The PDK used here is IHP SG13G2 with a modified .lib file: the timing, capacitance and power values were changed, while the .lef, .gds and wire RC files are unchanged. All results below are for the modified .lib, and differ from what the original PDK gives.

`src/rtl/fpu_pkg.sv`:
```
// rtl/fpu_pkg.sv - shared constants, flag indices and sequencer states for the FP divider
package fpu_pkg;

  localparam logic [31:0] QNAN      = 32'h7FC00000;
  localparam logic [31:0] POS_INF   = 32'h7F800000;
  localparam logic [31:0] SIGN_MASK = 32'h80000000;
  localparam int          EXP_BIAS  = 127;
  localparam int          MANT_BITS = 23;

  // flags = {invalid, div_zero, overflow, underflow}
  localparam int FLAG_INVALID   = 3;
  localparam int FLAG_DIV_ZERO  = 2;
  localparam int FLAG_OVERFLOW  = 1;
  localparam int FLAG_UNDERFLOW = 0;

  typedef enum logic [2:0] {
    IDLE,
    CHECK,
    DIVIDE,
    NORM,
    PACK,
    DONE
  } fpu_div_state_t;

endpackage

```
`src/rtl/fpu_div_seq_if.sv`:
```
// rtl/fpu_div_seq_if.sv - request/result handshake bundle of the FP divider
interface fpu_div_seq_if;
  logic        in_valid;
  logic        in_ready;
  logic [31:0] a;
  logic [31:0] b;
  logic        out_valid;
  logic        out_ready;
  logic [31:0] result;
  logic [3:0]  flags;
  logic        busy;

  modport master (
    output in_valid, a, b, out_ready,
    input  in_ready, out_valid, result, flags, busy
  );

  modport slave (
    input  in_valid, a, b, out_ready,
    output in_ready, out_valid, result, flags, busy
  );
endinterface

```
`src/rtl/fpu_lzc24.sv`:
```
// rtl/fpu_lzc24.sv - combinational 24-bit leading-zero counter (24 for an all-zero input)
module fpu_lzc24 (
  input  logic [23:0] value,
  output logic [4:0]  count
);

  // highest set bit wins because the scan runs upward
  always_comb begin
    count = 5'd24;
    for (int i = 0; i < 24; i++) begin
      if (value[i]) count = 5'(23 - i);
    end
  end

endmodule

```
`src/rtl/fpu_div_seq.sv`:
```
// rtl/fpu_div_seq.sv - sequential IEEE-754 single divider; FPU_DIV_RNE_EN selects round-to-nearest-even
module fpu_div_seq
  import fpu_pkg::*;
#(
  parameter int BITS_PER_CYCLE = 1
) (
  input  logic         clk,
  input  logic         rst,
  fpu_div_seq_if.slave bus
);

  localparam int DIV_CYCLES = (26 + BITS_PER_CYCLE - 1) / BITS_PER_CYCLE;

  fpu_div_state_t     state, state_next;
  logic [31:0]        a_r, b_r, result_r;
  logic [3:0]         flags_r;
  logic [24:0]        rem, rem_step;
  logic [23:0]        mb;
  logic [25:0]        quo, quo_step;
  logic signed [9:0]  exp_r;
  logic               sign_r, special_r, pack_last;
  logic [4:0]         cnt;

  // operand classification and mantissa preparation
  logic [7:0]  a_exp, b_exp;
  logic [22:0] a_frac, b_frac;
  logic        a_nan, b_nan, a_inf, b_inf, a_zero, b_zero;
  logic [4:0]  lz_a, lz_b;
  logic [23:0] ma, mbc;
  logic signed [9:0] ea, eb, exp_calc;

  assign a_exp  = a_r[30:23];
  assign b_exp  = b_r[30:23];
  assign a_frac = a_r[22:0];
  assign b_frac = b_r[22:0];
  assign a_nan  = (&a_exp) & (|a_frac);
  assign b_nan  = (&b_exp) & (|b_frac);
  assign a_inf  = (&a_exp) & ~(|a_frac);
  assign b_inf  = (&b_exp) & ~(|b_frac);
  assign a_zero = ~(|a_exp) & ~(|a_frac);
  assign b_zero = ~(|b_exp) & ~(|b_frac);

  fpu_lzc24 u_lzc_a (.value({1'b0, a_frac}), .count(lz_a));
  fpu_lzc24 u_lzc_b (.value({1'b0, b_frac}), .count(lz_b));

  // subnormals are pre-normalised so the divider always sees a leading one
  assign ma  = (a_exp == 8'd0) ? ({1'b0, a_frac} << lz_a) : {1'b1, a_frac};
  assign mbc = (b_exp == 8'd0) ? ({1'b0, b_frac} << lz_b) : {1'b1, b_frac};
  assign ea  = (a_exp == 8'd0) ? 10'sd1 - $signed({5'd0, lz_a}) : $signed({2'b00, a_exp});
  assign eb  = (b_exp == 8'd0) ? 10'sd1 - $signed({5'd0, lz_b}) : $signed({2'b00, b_exp});
  assign exp_calc = ea - eb + $signed(10'(EXP_BIAS));

  // special-case resolution in priority order
  logic        spec_hit;
  logic [31:0] spec_res, sign_word;
  logic [3:0]  spec_flags;
  assign sign_word = (a_r[31] ^ b_r[31]) ? SIGN_MASK : 32'd0;

  always_comb begin
    spec_hit   = 1'b1;
    spec_res   = QNAN;
    spec_flags = 4'd0;
    if (a_nan | b_nan) begin
      spec_res = QNAN;
    end else if ((a_zero & b_zero) | (a_inf & b_inf)) begin
      spec_flags[FLAG_INVALID] = 1'b1;
    end else if (b_zero) begin
      spec_res = sign_word | POS_INF;
      spec_flags[FLAG_DIV_ZERO] = 1'b1;
    end else if (a_inf) begin
      spec_res = sign_word | POS_INF;
    end else if (b_inf | a_zero) begin
      spec_res = sign_word;
    end else begin
      spec_hit = 1'b0;
    end
  end

  // BITS_PER_CYCLE restoring shift/subtract steps per DIVIDE cycle
  always_comb begin
    rem_step = rem;
    quo_step = quo;
    for (int i = 0; i < BITS_PER_CYCLE; i++) begin
      if (rem_step >= {1'b0, mb}) begin
        rem_step = rem_step - {1'b0, mb};
        quo_step = {quo_step[24:0], 1'b1};
      end else begin
        quo_step = {quo_step[24:0], 1'b0};
      end
      rem_step = rem_step << 1;
    end
  end

  // range handling and packing; quo[24:2] is the fraction, quo[1] the guard
  logic [31:0] pk_val;
  logic [3:0]  pk_flags;
  logic [4:0]  sh;
`ifdef FPU_DIV_RNE_EN
  logic        pk_g, pk_st;
  logic [25:0] lost_mask;
`endif

  always_comb begin
    pk_val   = {sign_r, 31'd0};
    pk_flags = 4'd0;
    sh       = 5'd1 - exp_r[4:0];
`ifdef FPU_DIV_RNE_EN
    pk_g      = 1'b0;
    pk_st     = 1'b0;
    lost_mask = (26'd1 << (sh + 5'd1)) - 26'd1;
`endif
    if (exp_r >= 10'sd255) begin
      pk_val = {sign_r, 8'hFF, 23'd0};
      pk_flags[FLAG_OVERFLOW] = 1'b1;
    end else if (exp_r <= 10'sd0) begin
      pk_flags[FLAG_UNDERFLOW] = 1'b1;
      if (exp_r > -10'sd24) begin
        pk_val = {sign_r, 8'd0, 23'(quo[25:2] >> sh)};
`ifdef FPU_DIV_RNE_EN
        pk_g  = quo[sh + 5'd1];
        pk_st = (|(quo & lost_mask)) | (|rem);
`endif
      end
    end else begin
      pk_val = {sign_r, exp_r[7:0], quo[24:2]};
`ifdef FPU_DIV_RNE_EN
      pk_g  = quo[1];
      pk_st = quo[0] | (|rem);
`endif
    end
  end

`ifdef FPU_DIV_RNE_EN
  logic        pack_phase, pend_g, pend_st, round_inc;
  logic [31:0] pend_val, rounded;
  logic [3:0]  pend_flags;
  assign round_inc = pend_g & (pend_st | pend_val[0]);
  assign rounded   = {pend_val[31], pend_val[30:0] + 31'(round_inc)};
  assign pack_last = special_r | pack_phase;
`else
  assign pack_last = 1'b1;
`endif

  // state register
  always_ff @(posedge clk) begin
    if (rst) state <= IDLE;
    else     state <= state_next;
  end

  // next-state decode
  always_comb begin
    state_next = state;
    case (state)
      IDLE:    if (bus.in_valid) state_next = CHECK;
      CHECK:   state_next = spec_hit ? PACK : DIVIDE;  // specials reuse the PACK slot
      DIVIDE:  if (cnt == 5'd0) state_next = NORM;
      NORM:    state_next = PACK;
      PACK:    if (pack_last) state_next = DONE;
      DONE:    if (bus.out_ready) state_next = IDLE;
      default: state_next = IDLE;
    endcase
  end

  // handshake outputs decoded from state
  always_comb begin
    bus.in_ready  = (state == IDLE);
    bus.busy      = (state != IDLE);
    bus.out_valid = (state == DONE);
    bus.result    = result_r;
    bus.flags     = flags_r;
  end

  // datapath registers stepped by the sequencer
  always_ff @(posedge clk) begin
    if (rst) begin
      a_r <= '0; b_r <= '0; result_r <= '0; flags_r <= '0;
      rem <= '0; mb <= '0; quo <= '0; exp_r <= '0; cnt <= '0;
      sign_r <= 1'b0; special_r <= 1'b0;
`ifdef FPU_DIV_RNE_EN
      pack_phase <= 1'b0; pend_val <= '0; pend_g <= 1'b0; pend_st <= 1'b0; pend_flags <= '0;
`endif
    end else begin
      case (state)
        IDLE: if (bus.in_valid) begin
          a_r     <= bus.a;
          b_r     <= bus.b;
          flags_r <= 4'd0;
        end
        CHECK: begin
          sign_r    <= a_r[31] ^ b_r[31];
          special_r <= spec_hit;
          rem       <= {1'b0, ma};
          mb        <= mbc;
          quo       <= '0;
          exp_r     <= exp_calc;
          cnt       <= 5'(DIV_CYCLES - 1);
          if (spec_hit) begin
            result_r <= spec_res;
            flags_r  <= spec_flags;
          end
        end
        DIVIDE: begin
          rem <= rem_step;
          quo <= quo_step;
          cnt <= cnt - 5'd1;
        end
        NORM: if (!quo[25]) begin
          quo   <= quo << 1;
          exp_r <= exp_r - 10'sd1;
        end
        PACK: if (!special_r) begin
`ifdef FPU_DIV_RNE_EN
          if (!pack_phase) begin
            pack_phase <= 1'b1;
            pend_val   <= pk_val;
            pend_g     <= pk_g;
            pend_st    <= pk_st;
            pend_flags <= pk_flags;
          end else begin
            pack_phase <= 1'b0;
            result_r   <= rounded;
            flags_r    <= pend_flags | ((rounded[30:23] == 8'hFF) ? 4'b0010 : 4'b0000);
          end
`else
          result_r <= pk_val;
          flags_r  <= pk_flags;
`endif
        end
        default: ;
      endcase
    end
  end

endmodule

```
`src/flat_wrapper.sv`:
```
// flat-port wrapper written by rule: the top's interface ports become plain ports
module fpu_div_seq_flat import fpu_pkg::*;
#(
  parameter int BITS_PER_CYCLE = 1
)
  (clk, rst, bus_in_valid, bus_a, bus_b, bus_out_ready, bus_in_ready, bus_out_valid, bus_result, bus_flags, bus_busy);
  fpu_div_seq_if bus_i ();
  input  logic clk;
  input  logic rst;
  input wire logic [$bits(bus_i.in_valid)-1:0] bus_in_valid;
  input wire logic [$bits(bus_i.a)-1:0] bus_a;
  input wire logic [$bits(bus_i.b)-1:0] bus_b;
  input wire logic [$bits(bus_i.out_ready)-1:0] bus_out_ready;
  output wire logic [$bits(bus_i.in_ready)-1:0] bus_in_ready;
  output wire logic [$bits(bus_i.out_valid)-1:0] bus_out_valid;
  output wire logic [$bits(bus_i.result)-1:0] bus_result;
  output wire logic [$bits(bus_i.flags)-1:0] bus_flags;
  output wire logic [$bits(bus_i.busy)-1:0] bus_busy;
  assign bus_i.in_valid = bus_in_valid;
  assign bus_i.a = bus_a;
  assign bus_i.b = bus_b;
  assign bus_i.out_ready = bus_out_ready;
  assign bus_in_ready = bus_i.in_ready;
  assign bus_out_valid = bus_i.out_valid;
  assign bus_result = bus_i.result;
  assign bus_flags = bus_i.flags;
  assign bus_busy = bus_i.busy;
  fpu_div_seq #(.BITS_PER_CYCLE(BITS_PER_CYCLE)) u_core (.clk(clk), .rst(rst), .bus(bus_i));
endmodule
```
`config.mk`:
```
export PLATFORM = ihp-sg13g2
export DESIGN_NAME = fpu_div_seq_flat
export DESIGN_NICKNAME = d
export VERILOG_FILES = /design/src/rtl/fpu_pkg.sv /design/src/rtl/fpu_div_seq_if.sv /design/src/rtl/fpu_lzc24.sv /design/src/rtl/fpu_div_seq.sv /design/src/flat_wrapper.sv
export SDC_FILE = /design/constraint.sdc
export NUM_CORES = 1
export LEC_CHECK = 0
export BUFFER_PORTS_ARGS = -buffer_cell sg13g2_buf_4
export CORE_MARGIN = 20
export CORE_UTILIZATION = 55
export DETAILED_ROUTE_END_ITERATION = 16
export GPL_ROUTABILITY_DRIVEN = 0
export LIB_FILES = /design/modified/sg13g2_stdcell_typ_1p20V_25C.lib
export PLACE_DENSITY = 0.81
export SLEW_MARGIN = 0
export SYNTH_ARGS = -nofsm -noshare
export SYNTH_HDL_FRONTEND = slang
export SYNTH_SLANG_ARGS = --single-unit
```
`constraint.sdc`:
```
create_clock -name clk -period 6.9 [get_ports clk]
set_input_delay 0 -clock clk [delete_from_list [all_inputs] [get_ports clk]]
set_output_delay 0 -clock clk [all_outputs]
set_load 0.005 [all_outputs]
```
`ihp-sg13g2_excerpts/config.mk`:
```
# From ihp-sg13g2/config.mk (excerpt)
# The design's config.mk overrides what is set with ?=.
export DONT_USE_CELLS += \
sg13g2_lgcp_1 \
sg13g2_sighold \
sg13g2_slgcp_1 \
sg13g2_dfrbp_2
export CORE_MARGIN ?= 17.5
export PLACE_DENSITY ?= 0.65
export MIN_ROUTING_LAYER    ?= Metal2
export MAX_ROUTING_LAYER    ?= Metal5
```
`ihp-sg13g2_excerpts/tech.lef`:
```
# From ihp-sg13g2/lef/sg13g2_tech.lef (excerpt)
LAYER Metal2
  TYPE ROUTING ;
  DIRECTION VERTICAL ;
  PITCH 0.48 ;
  WIDTH 0.20 ;
END Metal2
LAYER Metal3
  TYPE ROUTING ;
  DIRECTION HORIZONTAL ;
  PITCH 0.42 ;
  WIDTH 0.20 ;
END Metal3
LAYER Metal4
  TYPE ROUTING ;
  DIRECTION VERTICAL ;
  PITCH 0.48 ;
  WIDTH 0.20 ;
END Metal4
LAYER Metal5
  TYPE ROUTING ;
  DIRECTION HORIZONTAL ;
  PITCH 0.42 ;
  WIDTH 0.20 ;
END Metal5
# From ihp-sg13g2/lef/sg13g2_stdcell.lef (excerpt)
SITE CoreSite
  CLASS CORE ;
  SIZE 0.48 BY 3.78 ;
END CoreSite
```
`ihp-sg13g2_excerpts/setRC.tcl`:
```
# From ihp-sg13g2/setRC.tcl (excerpt)
# Resistance in kohm and capacitance in pF, per um of wire. Final timing uses extracted values instead.
set_layer_rc -layer Metal2 -resistance 2.53519E-03 -capacitance 1.69121E-04
set_layer_rc -layer Metal3 -resistance 1.54329E-03 -capacitance 1.82832E-04
set_layer_rc -layer Metal4 -resistance 6.31424E-04 -capacitance 1.66454E-04
set_layer_rc -layer Metal5 -resistance 6.84051E-04 -capacitance 8.57431E-05
set_wire_rc -signal -resistance 2.07259E-03 -capacitance 1.73072E-04
set_wire_rc -clock -resistance 2.48603E-03 -capacitance 1.44812E-04
```
`ihp-sg13g2_excerpts/modified/cells.lib`:
```
/* modified .lib (not the original values) */
/* An excerpt, not the whole library; the values are the modified ones that the flow read. Cells:
   for some kinds of gate, the type with the most total area after synthesis of run 1. It also
   covers part of the worst setup path after synthesis of run 1. Some of that path's arcs have their
   delay table, with only the index points near the path's slews and loads. Where several tables fit
   an arc's edges, the slowest sets its delay; tables that set no delay on this path are left out.
   The other tables are samples, cut to their first index points. Everything else is left out. */
/* /design/modified/sg13g2_stdcell_typ_1p20V_25C.lib (modified) */
library (sg13g2_stdcell_typ_1p20V_25C) {
  delay_model : table_lookup;
  capacitive_load_unit (1,pf);
  leakage_power_unit : "1pW";
  time_unit : "1ns";
  voltage_unit : "1V";
  nom_voltage : 1.2;
  power_lut_template (POWER_7x7ds1) {
    variable_1 : input_transition_time;
    variable_2 : total_output_net_capacitance;
  }
  lu_table_template (TIMING_DELAY_7x7ds1) {
    variable_1 : input_net_transition;
    variable_2 : total_output_net_capacitance;
  }
  power_lut_template (passive_POWER_7x1ds1) {
    variable_1 : input_transition_time;
  }
  cell (sg13g2_a21oi_1) {
    area : 9.072;
    cell_leakage_power : 96.1607;
    pin (Y) {
      direction : "output";
      function : "!((A1*A2)+B1)";
      internal_power () {
        related_pin : "B1";
        rise_power (POWER_7x7ds1) {
          index_1 ("0.0186, 0.0966");
          index_2 ("0.001, 0.0234, 0.039");
          values ( \
            "0.0019843, 0.00238021, 0.00234369", \
            "0.00193171, 0.00216001, 0.00220251" \
          );
        }
      }
    }
    pin (A1) {
      direction : "input";
      capacitance : 0.002381;
    }
    pin (A2) {
      direction : "input";
      capacitance : 0.0024091;
    }
    pin (B1) {
      direction : "input";
      capacitance : 0.00227385;
    }
  }
  cell (sg13g2_a221oi_1) {
    area : 14.5152;
    pin (Y) {
      direction : "output";
      function : "!((A1*A2)+(B1*B2)+C1)";
      timing () {
        related_pin : "B1";
        timing_sense : negative_unate;
        timing_type : combinational;
        when : "(A1 * !A2 * B2 * !C1)";
        cell_fall (TIMING_DELAY_7x7ds1) {
          index_1 ("0.0186, 0.0966");
          index_2 ("0.001, 0.0234");
          values ( \
            "0.0726609, 0.223463", \
            "0.122804, 0.290759" \
          );
        }
      }
    }
    pin (A1) {
      direction : "input";
      capacitance : 0.00234357;
    }
    pin (A2) {
      direction : "input";
      capacitance : 0.00237195;
    }
    pin (B1) {
      direction : "input";
      capacitance : 0.00231038;
    }
    pin (B2) {
      direction : "input";
      capacitance : 0.00238627;
    }
    pin (C1) {
      direction : "input";
      capacitance : 0.00225616;
    }
  }
  cell (sg13g2_and2_1) {
    area : 9.072;
    cell_leakage_power : 81.1899;
    pin (X) {
      direction : "output";
      function : "(A*B)";
    }
    pin (A) {
      direction : "input";
      capacitance : 0.00221203;
    }
    pin (B) {
      direction : "input";
      capacitance : 0.00220642;
    }
  }
  cell (sg13g2_and4_1) {
    area : 14.5152;
    pin (X) {
      direction : "output";
      function : "(A*B*C*D)";
      timing () {
        related_pin : "C";
        timing_sense : positive_unate;
        timing_type : combinational;
        cell_rise (TIMING_DELAY_7x7ds1) {
          index_1 ("0.0186, 0.0966");
          index_2 ("0.001, 0.0234");
          values ( \
            "0.146531, 0.236403", \
            "0.177104, 0.267288" \
          );
        }
      }
    }
    pin (A) {
      direction : "input";
      capacitance : 0.0020617;
    }
    pin (B) {
      direction : "input";
      capacitance : 0.00217134;
    }
    pin (C) {
      direction : "input";
      capacitance : 0.00216734;
    }
    pin (D) {
      direction : "input";
      capacitance : 0.00217426;
    }
  }
  cell (sg13g2_buf_1) {
    area : 7.2576;
    cell_leakage_power : 44.1268;
    pin (X) {
      direction : "output";
      function : "A";
    }
    pin (A) {
      direction : "input";
      capacitance : 0.0024671;
    }
  }
  cell (sg13g2_buf_2) {
    area : 9.072;
    pin (X) {
      direction : "output";
      function : "A";
      timing () {
        related_pin : "A";
        timing_sense : positive_unate;
        timing_type : combinational;
        cell_rise (TIMING_DELAY_7x7ds1) {
          index_1 ("0.0966, 0.174");
          index_2 ("0.001, 0.0468");
          values ( \
            "0.175796, 0.309679", \
            "0.221338, 0.358007" \
          );
        }
      }
    }
    pin (A) {
      direction : "input";
      capacitance : 0.00285499;
    }
  }
  cell (sg13g2_dfrbpq_1) {
    area : 48.9888;
    cell_leakage_power : 239.943;
    pin (Q) {
      direction : "output";
      function : "IQ";
      timing () {
        related_pin : "CLK";
        timing_sense : non_unate;
        timing_type : rising_edge;
        cell_rise (TIMING_DELAY_7x7ds1) {
          index_1 ("0.0186, 0.0966, 0.174");
          index_2 ("0.001, 0.0234");
          values ( \
            "0.242284, 0.343412", \
            "0.300519, 0.402538", \
            "0.340306, 0.442138" \
          );
        }
      }
    }
    pin (CLK) {
      direction : "input";
      capacitance : 0.00271429;
      internal_power () {
        rise_power (passive_POWER_7x1ds1) {
          index_1 ("0.0186, 0.0966");
          values ( \
            "0.0132562, 0.0127926" \
          );
        }
      }
    }
    pin (D) {
      direction : "input";
      capacitance : 0.00139123;
    }
    pin (RESET_B) {
      direction : "input";
      capacitance : 0.00498493;
    }
    ff (IQ,IQN) {
      clear : "RESET_B'";
      clocked_on : "CLK";
      next_state : "D";
    }
  }
  cell (sg13g2_inv_1) {
    area : 5.4432;
    cell_leakage_power : 52.9227;
    pin (Y) {
      direction : "output";
      function : "!(A)";
      timing () {
        related_pin : "A";
        timing_sense : negative_unate;
        timing_type : combinational;
        cell_rise (TIMING_DELAY_7x7ds1) {
          index_1 ("0.0186, 0.0966, 0.174");
          index_2 ("0.001, 0.0234, 0.039");
          values ( \
            "0.0335205, 0.138382, 0.208863", \
            "0.0649284, 0.207628, 0.280917", \
            "0.0806187, 0.262479, 0.344316" \
          );
        }
      }
    }
    pin (A) {
      direction : "input";
      capacitance : 0.00220794;
    }
  }
  cell (sg13g2_mux2_1) {
    area : 18.144;
    cell_leakage_power : 130.56;
    pin (X) {
      direction : "output";
      function : "(!S*A0)+(S*A1)";
      timing () {
        related_pin : "A0";
        timing_sense : positive_unate;
        timing_type : combinational;
        cell_rise (TIMING_DELAY_7x7ds1) {
          index_1 ("0.0186, 0.0966, 0.174");
          index_2 ("0.001, 0.0234");
          values ( \
            "0.093315, 0.176728", \
            "0.135262, 0.219067", \
            "0.163806, 0.248666" \
          );
        }
      }
    }
    pin (A0) {
      direction : "input";
      capacitance : 0.00250249;
    }
    pin (A1) {
      direction : "input";
      capacitance : 0.00259615;
    }
    pin (S) {
      direction : "input";
      capacitance : 0.00454528;
    }
  }
  cell (sg13g2_nand2_1) {
    area : 7.2576;
    cell_leakage_power : 34.9356;
    pin (Y) {
      direction : "output";
      function : "!(A*B)";
      internal_power () {
        related_pin : "B";
        rise_power (POWER_7x7ds1) {
          index_1 ("0.0186, 0.0966");
          index_2 ("0.001, 0.0234, 0.039");
          values ( \
            "0.00186061, 0.00200133, 0.00197779", \
            "0.0017151, 0.00187149, 0.00187645" \
          );
        }
      }
    }
    pin (A) {
      direction : "input";
      capacitance : 0.00225103;
    }
    pin (B) {
      direction : "input";
      capacitance : 0.00232293;
    }
  }
  cell (sg13g2_nand2b_2) {
    area : 14.5152;
    pin (Y) {
      direction : "output";
      function : "!(!A_N*B)";
      timing () {
        related_pin : "B";
        timing_sense : negative_unate;
        timing_type : combinational;
        cell_fall (TIMING_DELAY_7x7ds1) {
          index_1 ("0.0186, 0.0966, 0.174");
          index_2 ("0.001, 0.0468");
          values ( \
            "0.0343706, 0.16137", \
            "0.0606855, 0.21297", \
            "0.0753043, 0.257819" \
          );
        }
      }
    }
    pin (A_N) {
      direction : "input";
      capacitance : 0.00171575;
    }
    pin (B) {
      direction : "input";
      capacitance : 0.00438021;
    }
  }
  cell (sg13g2_nor2_1) {
    area : 7.2576;
    cell_leakage_power : 58.8757;
    pin (Y) {
      direction : "output";
      function : "!(A+B)";
    }
    pin (A) {
      direction : "input";
      capacitance : 0.00307109;
    }
    pin (B) {
      direction : "input";
      capacitance : 0.00294825;
    }
  }
  cell (sg13g2_nor3_2) {
    area : 16.3296;
    pin (Y) {
      direction : "output";
      function : "!(A+B+C)";
      timing () {
        related_pin : "B";
        timing_sense : negative_unate;
        timing_type : combinational;
        cell_fall (TIMING_DELAY_7x7ds1) {
          index_1 ("0.0186, 0.0966, 0.174");
          index_2 ("0.001, 0.0468, 0.078");
          values ( \
            "0.0332751, 0.101168, 0.145615", \
            "0.067856, 0.161164, 0.208764", \
            "0.0871636, 0.206971, 0.262282" \
          );
        }
      }
    }
    pin (A) {
      direction : "input";
      capacitance : 0.00581729;
    }
    pin (B) {
      direction : "input";
      capacitance : 0.00580932;
    }
    pin (C) {
      direction : "input";
      capacitance : 0.00562757;
    }
  }
  cell (sg13g2_o21ai_1) {
    area : 9.072;
    cell_leakage_power : 107.644;
    pin (Y) {
      direction : "output";
      function : "!((A1+A2)*B1)";
      timing () {
        related_pin : "A2";
        timing_sense : negative_unate;
        timing_type : combinational;
        cell_rise (TIMING_DELAY_7x7ds1) {
          index_1 ("0.0186, 0.0966");
          index_2 ("0.001, 0.0234");
          values ( \
            "0.100007, 0.369982", \
            "0.150305, 0.430906" \
          );
        }
      }
    }
    pin (A1) {
      direction : "input";
      capacitance : 0.00360756;
    }
    pin (A2) {
      direction : "input";
      capacitance : 0.00357444;
    }
    pin (B1) {
      direction : "input";
      capacitance : 0.0034343;
    }
  }
  cell (sg13g2_or2_1) {
    area : 9.072;
    cell_leakage_power : 90.767;
    pin (X) {
      direction : "output";
      function : "(A+B)";
    }
    pin (A) {
      direction : "input";
      capacitance : 0.00212313;
    }
    pin (B) {
      direction : "input";
      capacitance : 0.00197552;
    }
  }
  cell (sg13g2_or2_2) {
    area : 10.8864;
    pin (X) {
      direction : "output";
      function : "(A+B)";
      timing () {
        related_pin : "B";
        timing_sense : positive_unate;
        timing_type : combinational;
        cell_rise (TIMING_DELAY_7x7ds1) {
          index_1 ("0.0186, 0.0966");
          index_2 ("0.001, 0.0468");
          values ( \
            "0.100274, 0.21408", \
            "0.16367, 0.279074" \
          );
        }
      }
    }
    pin (A) {
      direction : "input";
      capacitance : 0.00211224;
    }
    pin (B) {
      direction : "input";
      capacitance : 0.00196392;
    }
  }
  cell (sg13g2_tiehi) {
    area : 7.2576;
    cell_leakage_power : 22.6458;
    pin (L_HI) {
      direction : "output";
      function : "1";
    }
  }
  cell (sg13g2_xnor2_1) {
    area : 14.5152;
    cell_leakage_power : 167.5;
    pin (Y) {
      direction : "output";
      function : "!(A^B)";
      timing () {
        related_pin : "A";
        timing_sense : non_unate;
        timing_type : combinational;
        cell_rise (TIMING_DELAY_7x7ds1) {
          index_1 ("0.0186, 0.0966");
          index_2 ("0.001, 0.0234, 0.039");
          values ( \
            "0.0587478, 0.201328, 0.298455", \
            "0.0884928, 0.23607, 0.333589" \
          );
        }
      }
    }
    pin (A) {
      direction : "input";
      capacitance : 0.00612775;
    }
    pin (B) {
      direction : "input";
      capacitance : 0.00554626;
    }
  }
}
```
Results with the modified .lib:
Word-level counts from Yosys, hierarchy flattened. Cells that the tools add are included.

Register bits: 195. Bits of input ports: 68.

Add/sub/neg operators: 8. Magnitude comparators: 4. Equality and inequality tests: 11. Shifts and indexed selects: 3. Muxes and demuxes: 91. Bitwise logic cells: 16. Reductions and logical operators: 22.

Operators with widths (number): $mux W32 (8); $mux W5 (44); $pmux W26 S3 (1); $mux W24 (3); $pmux W32 S2 (1); $mux W31 (2); $pmux W25 S2 (1); $shl A23 B5 Y24 (2); $reduce_or A23 Y1 (2); $mux W10 (3); $mux W26 (1); $ge A25 B24 Y1 (1); $shr A24 B5 Y23 (1); $sub A24 B24 Y24 (1); $mux W23 (1); $mux W4 (5); $pmux W10 S2 (1); $pmux W3 S6 (1); $logic_not A8 Y1 (2); $reduce_and A8 Y1 (2); $reduce_or A8 Y1 (2); $mux W1 (12); $mux W3 (4); $pmux W4 S3 (1); other kinds (27) (53).

Depth between registers and ports, before layout. Gate-level depths: netlist of run 1.

Depth after elaboration: 28. Depth in mapped cells: 20. Mapped depth without buffers: 12.

Hierarchy. From an unflattened synthesis of run 1, not the netlist that was laid out.

Cells, all modules: 2102. Area, all modules: 28339.1 sq um.

Modules (own cells, without submodules): fpu_div_seq (times used 1, cells an instance 2002, area each 27424.6 sq um); fpu_lzc24 (times used 2, cells an instance 50, area each 457.2 sq um).

Worst setup path before layout of run 1. OpenSTA, ideal clock, no wires.

Path type: register to register. Start point: register u_core.rem[1]. End point: register u_core.rem[17]. Library setup time: 0.206 ns. Arrival time: 3.933 ns. Data required time: 6.694 ns. Slack: 2.762 ns. Stages on the path, launching flop included: 21. Period minus slack after synthesis: 4.138 ns. Cells stage by stage: dfrbpq_1 > buf_8 > nand2b_2 > a21o_2 > buf_8 > and4_1 > a221oi_1 > buf_2 > a221oi_1 > buf_4 > o21ai_1 > buf_4 > a221oi_1 > or4_1 > a221oi_1 > buf_8 > or2_2 > buf_8 > buf_16 > and4_1 > nor3_2.

Cells in the longest elaborated chain, start to end: 3. Elaborated cells between the ends (all ways): 4. Classes of those cells: add/sub: 1; order compare: 1; mux: 2.

RTL lines: start: declaration (line fpu_div_seq.sv:17) `logic [24:0] rem, rem_step;`; start signal: assignment (line fpu_div_seq.sv:192) `rem <= {1'b0, ma};`; start signal: assignment (line fpu_div_seq.sv:203) `rem <= rem_step;`; $sub A24 B24 Y24 or $ge A25 B24 Y1 (tied branches) (line fpu_div_seq.sv:85, fpu_div_seq.sv:84); $mux W24 * (line fpu_div_seq.sv:84) `if (rem_step >= {1'b0, mb}) begin`; $pmux W25 S2 * (line fpu_div_seq.sv:183) `case (state)`.

Mark *: on every way between the ends. The rest lies on a longest branch, timed or not. A chain may end at the register's enable or synchronous reset.

Final worst setup path of run 1.
Start point: register u_core.rem[1]. End point: register u_core.rem[7].

Same word-level chain as after synthesis.

The excerpt's cells in the synthesized netlist of run 1.
Instances and area: dfrbpq_1 (number 195, area of all instances 9552.8 sq um); nand2_1 (number 269, area of all instances 1952.3 sq um); a21oi_1 (number 197, area of all instances 1787.2 sq um); mux2_1 (number 92, area of all instances 1669.2 sq um); o21ai_1 (number 167, area of all instances 1515.0 sq um); buf_1 (number 188, area of all instances 1364.4 sq um); nor2_1 (number 173, area of all instances 1255.6 sq um); a221oi_1 (number 62, area of all instances 899.9 sq um); buf_2 (number 71, area of all instances 644.1 sq um); inv_1 (number 68, area of all instances 370.1 sq um); xnor2_1 (number 25, area of all instances 362.9 sq um); or2_1 (number 28, area of all instances 254.0 sq um); and2_1 (number 27, area of all instances 244.9 sq um); and4_1 (number 5, area of all instances 72.6 sq um); nand2b_2 (number 2, area of all instances 29.0 sq um); nor3_2 (number 1, area of all instances 16.3 sq um); or2_2 (number 1, area of all instances 10.9 sq um); tiehi (number 1, area of all instances 7.3 sq um); types not in the excerpt (27) (number 496, area of all instances 6769.8 sq um); total (number 2068, area of all instances 28778.5 sq um).

Worst setup path after synthesis of run 1, arc by arc. OpenSTA, ideal clock, no wires.

Path type: register to register. Clock arrival at the launching flip-flop: 0.0000 ns.

Arcs: dfrbpq_1 (arc CLK -> Q, edges rise -> rise, slew at the input 0.0000 ns, fanout 1, load capacitance 0.0095 pF, cell delay 0.2667 ns, output arrival 0.2667 ns); buf_8 (arc A -> X, edges rise -> rise, slew at the input 0.0771 ns, fanout 6, load capacitance 0.0207 pF, cell delay 0.1730 ns, output arrival 0.4397 ns); nand2b_2 (arc B -> Y, edges rise -> fall, slew at the input 0.0499 ns, fanout 2, load capacitance 0.0047 pF, cell delay 0.0561 ns, output arrival 0.4957 ns); a21o_2 (arc A1 -> X, edges fall -> fall, slew at the input 0.0413 ns, fanout 1, load capacitance 0.0092 pF, cell delay 0.2206 ns, output arrival 0.7163 ns); buf_8 (arc A -> X, edges fall -> fall, slew at the input 0.0636 ns, fanout 5, load capacitance 0.0123 pF, cell delay 0.1664 ns, output arrival 0.8827 ns); and4_1 (arc C -> X, edges fall -> fall, slew at the input 0.0411 ns, fanout 1, load capacitance 0.0022 pF, cell delay 0.0943 ns, output arrival 0.9770 ns); a221oi_1 (arc C1 -> Y, edges fall -> rise, slew at the input 0.0244 ns, fanout 1, load capacitance 0.0029 pF, cell delay 0.1227 ns, output arrival 1.0997 ns); buf_2 (arc A -> X, edges rise -> rise, slew at the input 0.1717 ns, fanout 4, load capacitance 0.0094 pF, cell delay 0.2450 ns, output arrival 1.3447 ns); a221oi_1 (arc B1 -> Y, edges rise -> fall, slew at the input 0.0709 ns, fanout 1, load capacitance 0.0039 pF, cell delay 0.1270 ns, output arrival 1.4718 ns); buf_4 (arc A -> X, edges fall -> fall, slew at the input 0.1185 ns, fanout 4, load capacitance 0.0127 pF, cell delay 0.2164 ns, output arrival 1.6882 ns); o21ai_1 (arc A2 -> Y, edges fall -> rise, slew at the input 0.0536 ns, fanout 1, load capacitance 0.0042 pF, cell delay 0.1619 ns, output arrival 1.8501 ns); buf_4 (arc A -> X, edges rise -> rise, slew at the input 0.1414 ns, fanout 5, load capacitance 0.0120 pF, cell delay 0.2612 ns, output arrival 2.1112 ns); a221oi_1 (arc B2 -> Y, edges rise -> fall, slew at the input 0.0662 ns, fanout 2, load capacitance 0.0043 pF, cell delay 0.1320 ns, output arrival 2.2432 ns); or4_1 (arc B -> X, edges fall -> fall, slew at the input 0.1317 ns, fanout 2, load capacitance 0.0046 pF, cell delay 0.3695 ns, output arrival 2.6128 ns); a221oi_1 (arc A1 -> Y, edges fall -> rise, slew at the input 0.0768 ns, fanout 1, load capacitance 0.0095 pF, cell delay 0.3253 ns, output arrival 2.9380 ns); buf_8 (arc A -> X, edges rise -> rise, slew at the input 0.2992 ns, fanout 4, load capacitance 0.0305 pF, cell delay 0.2999 ns, output arrival 3.2379 ns); or2_2 (arc B -> X, edges rise -> rise, slew at the input 0.0774 ns, fanout 1, load capacitance 0.0095 pF, cell delay 0.1694 ns, output arrival 3.4073 ns); buf_8 (arc A -> X, edges rise -> rise, slew at the input 0.0567 ns, fanout 3, load capacitance 0.0235 pF, cell delay 0.1564 ns, output arrival 3.5638 ns); buf_16 (arc A -> X, edges rise -> rise, slew at the input 0.0506 ns, fanout 10, load capacitance 0.0265 pF, cell delay 0.1438 ns, output arrival 3.7076 ns); and4_1 (arc C -> X, edges rise -> rise, slew at the input 0.0415 ns, fanout 1, load capacitance 0.0058 pF, cell delay 0.1748 ns, output arrival 3.8824 ns); nor3_2 (arc B -> Y, edges rise -> fall, slew at the input 0.0554 ns, fanout 1, load capacitance 0.0014 pF, cell delay 0.0503 ns, output arrival 3.9327 ns).

Arrival time: 3.9327 ns. Data required time: 6.6944 ns. Slack: 2.7617 ns.

Results with the modified .lib:
==> results of run 1 <==
Yosys cell counts, types with 25 or more instances:
library cell	n
a21oi_1	197
a221oi_1	62
a22oi_1	88
and2_1	27
buf_1	188
buf_2	71
dfrbpq_1	195
inv_1	68
mux2_1	92
mux4_1	40
nand2_1	269
nand2b_1	51
nand3_1	36
nor2_1	173
nor2b_1	44
nor3_1	55
o21ai_1	167
or2_1	28
xnor2_1	25
worst paths after layout:
check                        startpoint               endpoint  slack (ns)  depth (start not counted)
hold reg to reg   u_core.bus.result[31]  u_core.bus.result[31]        0.48                          2
setup / recovery          u_core.rem[1]          u_core.rem[7]        1.35                         14
setup reg to reg          u_core.rem[1]          u_core.rem[7]        1.35                         14
hold / removal                bus_a[11]         u_core.a_r[11]        0.21                          4
layer usage:
| layer | global-route usage | vias up | routed length (um) |
|---|---|---|---|
| Metal1 | - | 7801 | - |
| Metal2 | 0.2977 | 7520 | 31810 |
| Metal3 | 0.1795 | 938 | 28640 |
| Metal4 | 0.01047 | 18 | 5892 |
| Metal5 | 0 | - | 142 |
kinds of logic (layout without fill, tap and decap cells):
kind of cell           Yosys count  count (layout)  share of synthesized area
AO/OA/AOI/OAI                  534             534                     0.1883
XOR/XNOR                        47              47                    0.02371
buffers and inverters          374             522                     0.1135
flip-flops                     195             195                     0.3319
multiplexers                   132             132                     0.1110
other                            1             195                  0.0002522
AND/OR/NAND/NOR                785             785                     0.2313
power groups by stage:
stage	clock (mW)	combinational, mW	sequential [mW]
floorplan	0	1.59	2.05
global placement	0	1.70	2.11
detailed placement	0	1.75	2.11
CTS	1.12	1.80	2.08
global route	1.16	2.01	2.09
finish	1.11	1.86	2.08
critical path: cells and delay by family (launching register included):
family          cells  cell delay, ns
simple gates        6            1.33
flops               1            0.40
buf+inv             2            0.96
compound gates      6            2.65
cell type report:
| cell class | instances | share of cell area |
|---|---|---|
| Tie cell | 195 | 0.04245 |
| Multi-Input combinational cell | 1498 | 0.4785 |
| Timing Repair Buffer | 399 | 0.1347 |
| Clock buffer | 52 | 0.04593 |
| Sequential cell | 195 | 0.2865 |
| Inverter | 71 | 0.01186 |
flip-flops by register name, indices dropped and copies added (netlist names):
register           flops
u_core.a_r            32
u_core.special_r       1
u_core.sign_r          1
u_core.b_r            32
u_core.rem            25
u_core.bus.flags       4
u_core.exp_r          10
u_core.cnt             5
u_core.bus.result     32
u_core.mb             24
u_core.state           3
u_core.quo            26
cell usage in the layout (no fill, tap or decap), drive strengths merged:
| cell | n |
|---|---|
| or3 | 10 |
| xor2 | 22 |
| nand3 | 36 |
| or2 | 29 |
| nand3b | 9 |
| dfrbpq | 195 |
| nor2b | 49 |
| mux4 | 40 |
| and4 | 6 |
| nand4 | 17 |
| dlygate4sd3 | 91 |
| a21o | 17 |
| o21ai | 167 |
| a221oi | 62 |
| inv | 71 |
| nor3 | 56 |
| nand2b | 53 |
| nand2 | 273 |
| buf | 360 |
| and2 | 27 |
| mux2 | 92 |
| nor2 | 175 |
| nor4 | 26 |
| and3 | 11 |
| or4 | 8 |
| tiehi | 195 |
| xnor2 | 25 |
| a22oi | 88 |
| a21oi | 200 |
==> qor.csv, run 1 <==
stage;metric;value;unit
power;Tot Pwr;5.052;mW
die;die height;268.8;um
setup_path;worst path cell trace;nand2b_2, a21oi_1, nand2b_2, a221oi_1, a221oi_1, o21ai_1, a221oi_1, or4_1, a221oi_1, buf_1, nor2_2, buf_1, or4_1, nand4_1;
power;internal power;3.555;mW
outcome;failing checks;max-fanout violations;
setup_path;CP endpoint kind;flop;
setup_path;WP data arrival;6.17;ns
route;vias;16280;
power;Clock Power Share;0.219;
cts;CTS clk-pin slew, worst paths;0.07;ns
timing;setup TNS;0;ns
flow_run;maxcap violations;0;
cells_and_area;Fill cells;2455;
power;Net Sw Frac;0.2963;
route;vias per cell;6.754;
route;routed wire length;66480;um
cells_and_area;share of layout cells above drive strength 1;0.07635;
yosys;Area contributors post-synth;dfrbpq_1, nand2_1, a21oi_1;
cts;hold_buf cts;91;
cells_and_area;final core occ;0.6543;
yosys;Yosys warnings;1;
power;PD cells;151.5;nW/um2
setup_path;CP most frequent cell;a221oi_1;
global_routing;vias in the first global route;15520;
timing;final hold slack;0.2132;ns
outcome;status;finished with violations;
timing;Tcrit/Tclk final;0.8041;
cts;Setup Fix Bufs, Post-CTS;0;
cells_and_area;Sequential Area;9553;um2
die;Core Rows;59;
timing;worst relative slew slack;0.7176;
global_routing;largest net degree at the start of global routing;17;
global_routing;global route total overflow;0;
yosys;cells after synthesis;2068;
timing;Final min period;5.548;ns
setup_path;critical path data required time;7.52;ns
die;Starting Density;0.5648;
timing;fmax;180.2;MHz
yosys;dominant synthesized flop cell;dfrbpq_1;
yosys;library cells used by synthesis;45;
cts;TritonCTS clock tree;built;
cts;post-CTS sizing;0;
die;tap cell count;0;
die;I/O pin cnt;107;
power;VDD IR max;2.310;mV
setup_path;CP max FO;8;
power;Seq pwr share;0.411;
yosys;leading area contributor after synthesis;dfrbpq_1;
route;wire per inst;27.58;um
cells_and_area;Multi-input gate area;15950;um2
placement;Area after DPL;30320;um2
die;DIE AREA;72230;um2
hold_path;worst hold path type;input pin to flop;
yosys;synthesized flop and latch total;195;
global_routing;Total Routing Usage GR;0.1185;
die;Placeable Area;50960;um2
placement;dpl hpwl;49680;um
route;Initial DRT Pass Iterations;5;
cts;clock latency on the worst-skew pair;0.83;ns
route;Initial DRC Count;1246;
yosys;Avg Inst Size Synth;13.92;um2
setup_path;max incr delay on CP;0.64;ns
route;drc violations;0;
global_routing;initial antenna violation count;0;
cells_and_area;P&R area growth vs syn;15.84;%
cts;TritonCTS buffer count;49;
timing;actual slew at the worst max-slew pin;0.7080;ns
cts;H-Tree Depth;5;
cts;root buf cell;buf_8;
power;leakage;582.2;nW
yosys;register area share after synthesis;0.3319;
timing;clock skew;0.01825;ns
placement;I/O Buffers;106;
setup_path;Slowest cell on crit path;a221oi_1;
timing;Setup-failing EPs final;0;
power;Logic pwr share;0.369;
cells_and_area;non-filler instance count after layout;2410;
setup_path;critical path startpoint category;flop;
route;DRT antenna net count;0;
cells_and_area;Ant. Diodes;0;
die;Die X-Extent;268.8;um
power;Psw;1.497;mW
yosys;post-synth top area share;0.3319;
timing;Hold Fails Final Rpt;0;
timing;max-fanout violation count;1;
cts;clk sink count;195;
timing;Final Max Tran Viols;0;
yosys;Synth Cell Area;28780;um2
placement;dpl ws;1.550;ns
global_routing;first-pass GRT wire length;104300;um
cts;clk buf depth;3;
cells_and_area;final instance area;33340;um2
timing;RSZ-0062 raised after global routing;false;
placement;Placed Cells;2267;
timing;Final Worst Setup Slack;1.352;ns
setup_path;Setup CP Type;flop to flop;
cells_and_area;fin nets;2477;
(Power assumes the default switching activity.)
==> inputs of run 2 (changes only) <==
--- a/config.mk
+++ b/config.mk
@@ -11,7 +11,7 @@
 export DETAILED_ROUTE_END_ITERATION = 16
 export GPL_ROUTABILITY_DRIVEN = 0
 export LIB_FILES = /design/modified/sg13g2_stdcell_typ_1p20V_25C.lib
-export PLACE_DENSITY = 0.81
+export PLACE_DENSITY = 0.84
 export SLEW_MARGIN = 0
 export SYNTH_ARGS = -nofsm -noshare
 export SYNTH_HDL_FRONTEND = slang
==> constraint.sdc (replaced) <==
create_clock -name clk -period 4.7 [get_ports clk]
set_input_delay 0 -clock clk [delete_from_list [all_inputs] [get_ports clk]]
set_output_delay 0 -clock clk [all_outputs]
set_load 0.005 [all_outputs]
Results with the modified .lib:
==> run 2 against run 1 <==
The flow still finishes with violations (max-fanout violations); sequential power is 47% higher; clock power is 47% higher; power is 48% higher; final cell count is 0.25% higher; clock skew is 0.0075 ns higher; wire length is 1.9% higher; sequential share of layout area hardly changed; critical path depth stayed put.
==> qor.csv, run 2 (synthesized netlist as in run 1, its figures left out) <==
stage;metric;value;unit;change
outcome;status;finished with violations;;
outcome;failing checks;max-fanout violations;;
die;tap cell count;0;;unchanged
power;leakage;584.3;nW;+0.35%
timing;actual slew at the worst max-slew pin;0.7845;ns;+0.07650 ns
hold_path;worst hold path type;input pin to flop;;
cts;clock latency on the worst-skew pair;0.84;ns;about the same
timing;setup TNS;0;ns;unchanged
global_routing;Metal3 Usage GRT;0.1784;;-0.001170
setup_path;WP data arrival;5.11;ns;-1.06 ns
cts;clk sink count;195;;unchanged
setup_path;critical path startpoint category;flop;;
timing;Tcrit/Tclk final;0.9725;;+0.1684
setup_path;Setup CP Type;flop to flop;;
timing;fmax;218.8;MHz;+21%
global_routing;global route total overflow;0;;unchanged
cells_and_area;Sequential Area;9558;um2;about the same
route;DRT antenna net count;0;;unchanged
timing;final hold slack;0.2198;ns;+0.006580 ns
cts;root buf cell;buf_8;;
die;Placeable Area;50960;um2;unchanged
timing;Final min period;4.571;ns;-0.9778 ns
timing;max-fanout violation count;1;;unchanged
cells_and_area;most frequent cells in the layout;nand2_1, buf_1, a21oi_1;;
global_routing;initial antenna violation count;0;;unchanged
power;PD cells;224.9;nW/um2;+48%
global_routing;first-pass GRT wire length;106000;um;+1.6%
placement;dpl ws;0.09455;ns;-1.455 ns
die;DIE AREA;72230;um2;unchanged
route;vias per cell;6.775;;+0.32%
timing;clock skew;0.02574;ns;+0.007491 ns
die;I/O pin cnt;107;;unchanged
global_routing;Metal2 Use GR;0.3130;;+0.01529
placement;I/O Buffers;106;;unchanged
placement;Area after DPL;30470;um2;+0.50%
timing;Final Max Tran Viols;0;;unchanged
cts;TritonCTS clock tree;built;;
die;Die X-Extent;268.8;um;unchanged
route;vias;16370;;+0.57%
setup_path;CP endpoint kind;flop;;
cells_and_area;Fill cells;2430;;-1.0%
setup_path;CP max FO;6;;-2
route;Initial DRT Pass Iterations;5;;unchanged
cells_and_area;share of layout cells above drive strength 1;0.08278;;+0.006433
setup_path;critical path data required time;5.24;ns;-2.28 ns
route;routed wire length;67750;um;+1.9%
route;Initial DRC Count;1372;;+10%
cells_and_area;P&R area growth vs syn;15.78;%;about the same
timing;Hold Fails Final Rpt;0;;unchanged
flow_run;maxcap violations;0;;unchanged
die;Core Rows;59;;unchanged
global_routing;Total Routing Usage GR;0.1212;;+0.002642
cells_and_area;commonest non-fill, non-tap cell in the layout;nand2_1;;
global_routing;busiest grt layer;Metal2;;
route;drc violations;0;;unchanged
global_routing;vias in the first global route;15610;;+0.59%
cells_and_area;fin nets;2483;;+0.24%
cells_and_area;final instance area;33320;um2;about the same
cells_and_area;Ant. Diodes;0;;unchanged
placement;dpl hpwl;51300;um;+3.3%
cts;CTS clk-pin slew, worst paths;0.06;ns;about the same
cells_and_area;final core occ;0.6540;;about the same
timing;Final Worst Setup Slack;0.1293;ns;-1.222 ns
global_routing;largest net degree at the start of global routing;17;;unchanged
die;die height;268.8;um;unchanged
timing;Setup-failing EPs final;0;;unchanged
cells_and_area;Multi-input gate area;15970;um2;about the same
setup_path;reg-to-reg setup timing slack;0.13;ns;-1.22 ns
route;wire per inst;28.04;um;+1.7%
timing;worst relative slew slack;0.6871;;-0.03051
die;Starting Density;0.5648;;unchanged
cts;clk buf depth;3;;unchanged
power;VDD IR max;3.924;mV;+70%
global_routing;GR Util Metal4;0.008625;;-0.001844
cts;H-Tree Depth;5;;unchanged
cts;TritonCTS buffer count;49;;unchanged
[run 2: changes by cell type in the layout (fill, tap and decap cells not counted)]
cell / previous run / this run
a21oi_2: 3 / 4
nor2b_1: 44 / 42
buf_8: 33 / 37
buf_1: 202 / 215
dfrbpq_2: 0 / 3
nor2b_2: 5 / 7
dfrbpq_1: 195 / 192
dlygate4sd3_1: 91 / 74
buf_2: 3 / 9
a21oi_1: 197 / 196
[run 2: path summary, 6_finish.rpt]
check | to | startpoint | depth (start not counted)
setup / recovery | u_core.rem[5] | u_core.mb[1] | 14
setup reg to reg | u_core.rem[5] | u_core.mb[1] | 14
hold / removal | u_core.a_r[11] | bus_a[11] | 4
hold reg to reg | u_core.sign_r | u_core.sign_r | 2
[run 2: routing by layer]
| layer | vias to the layer above | wire, um |
|---|---|---|
| Metal5 | - | 107 |
| Metal4 | 22 | 6667 |
| Metal3 | 1066 | 28310 |
| Metal2 | 7452 | 32660 |
| Metal1 | 7829 | - |
[run 2: power by group]
part / internal (mW) / total, mW / switching, mW
Sequential: 2.93 / 3.06 / 0.124
Combinational: 1.27 / 2.81 / 1.54
Clock: 1.07 / 1.63 / 0.557
Total: 5.27 / 7.50 / 2.22
[run 2: area by class of cell]
cell class                      count  share of cell area
Multi-Input combinational cell   1498              0.4791
Inverter                           71             0.01187
Clock buffer                       52             0.04595
Tie cell                          195             0.04247
Timing Repair Buffer              405              0.1337
Sequential cell                   195              0.2868
[run 2: stage by stage]
step	instances	total power, mW
global placement	2283	5.589
CTS	2409	7.336
global route	2416	7.790
detailed placement	2283	5.684
finish	2416	7.495
floorplan	2262	5.353
[run 2: timing repair]
| action | in CTS | in global routing |
|---|---|---|
| setup buffers | 0 | 7 |
| hold buffers | 74 | 0 |
| hold endpoints to repair | 77 | 0 |
| gates resized for setup | 0 | 13 |
| endpoints found under the setup margin | 0 | 22 |
[run 2: critical path, cell delays in order (launching register included)]
cell and delay [ns]:
dfrbpq_1 0.32, nand2b_2 0.19, a21oi_2 0.16, nand2b_2 0.11, a221oi_1 0.45, a221oi_1 0.32, o21ai_1 0.53, a221oi_1 0.32
or4_1 0.44, a221oi_1 0.27, buf_2 0.34, buf_8 0.25, o21ai_1 0.15, xor2_1 0.16, a221oi_1 0.27
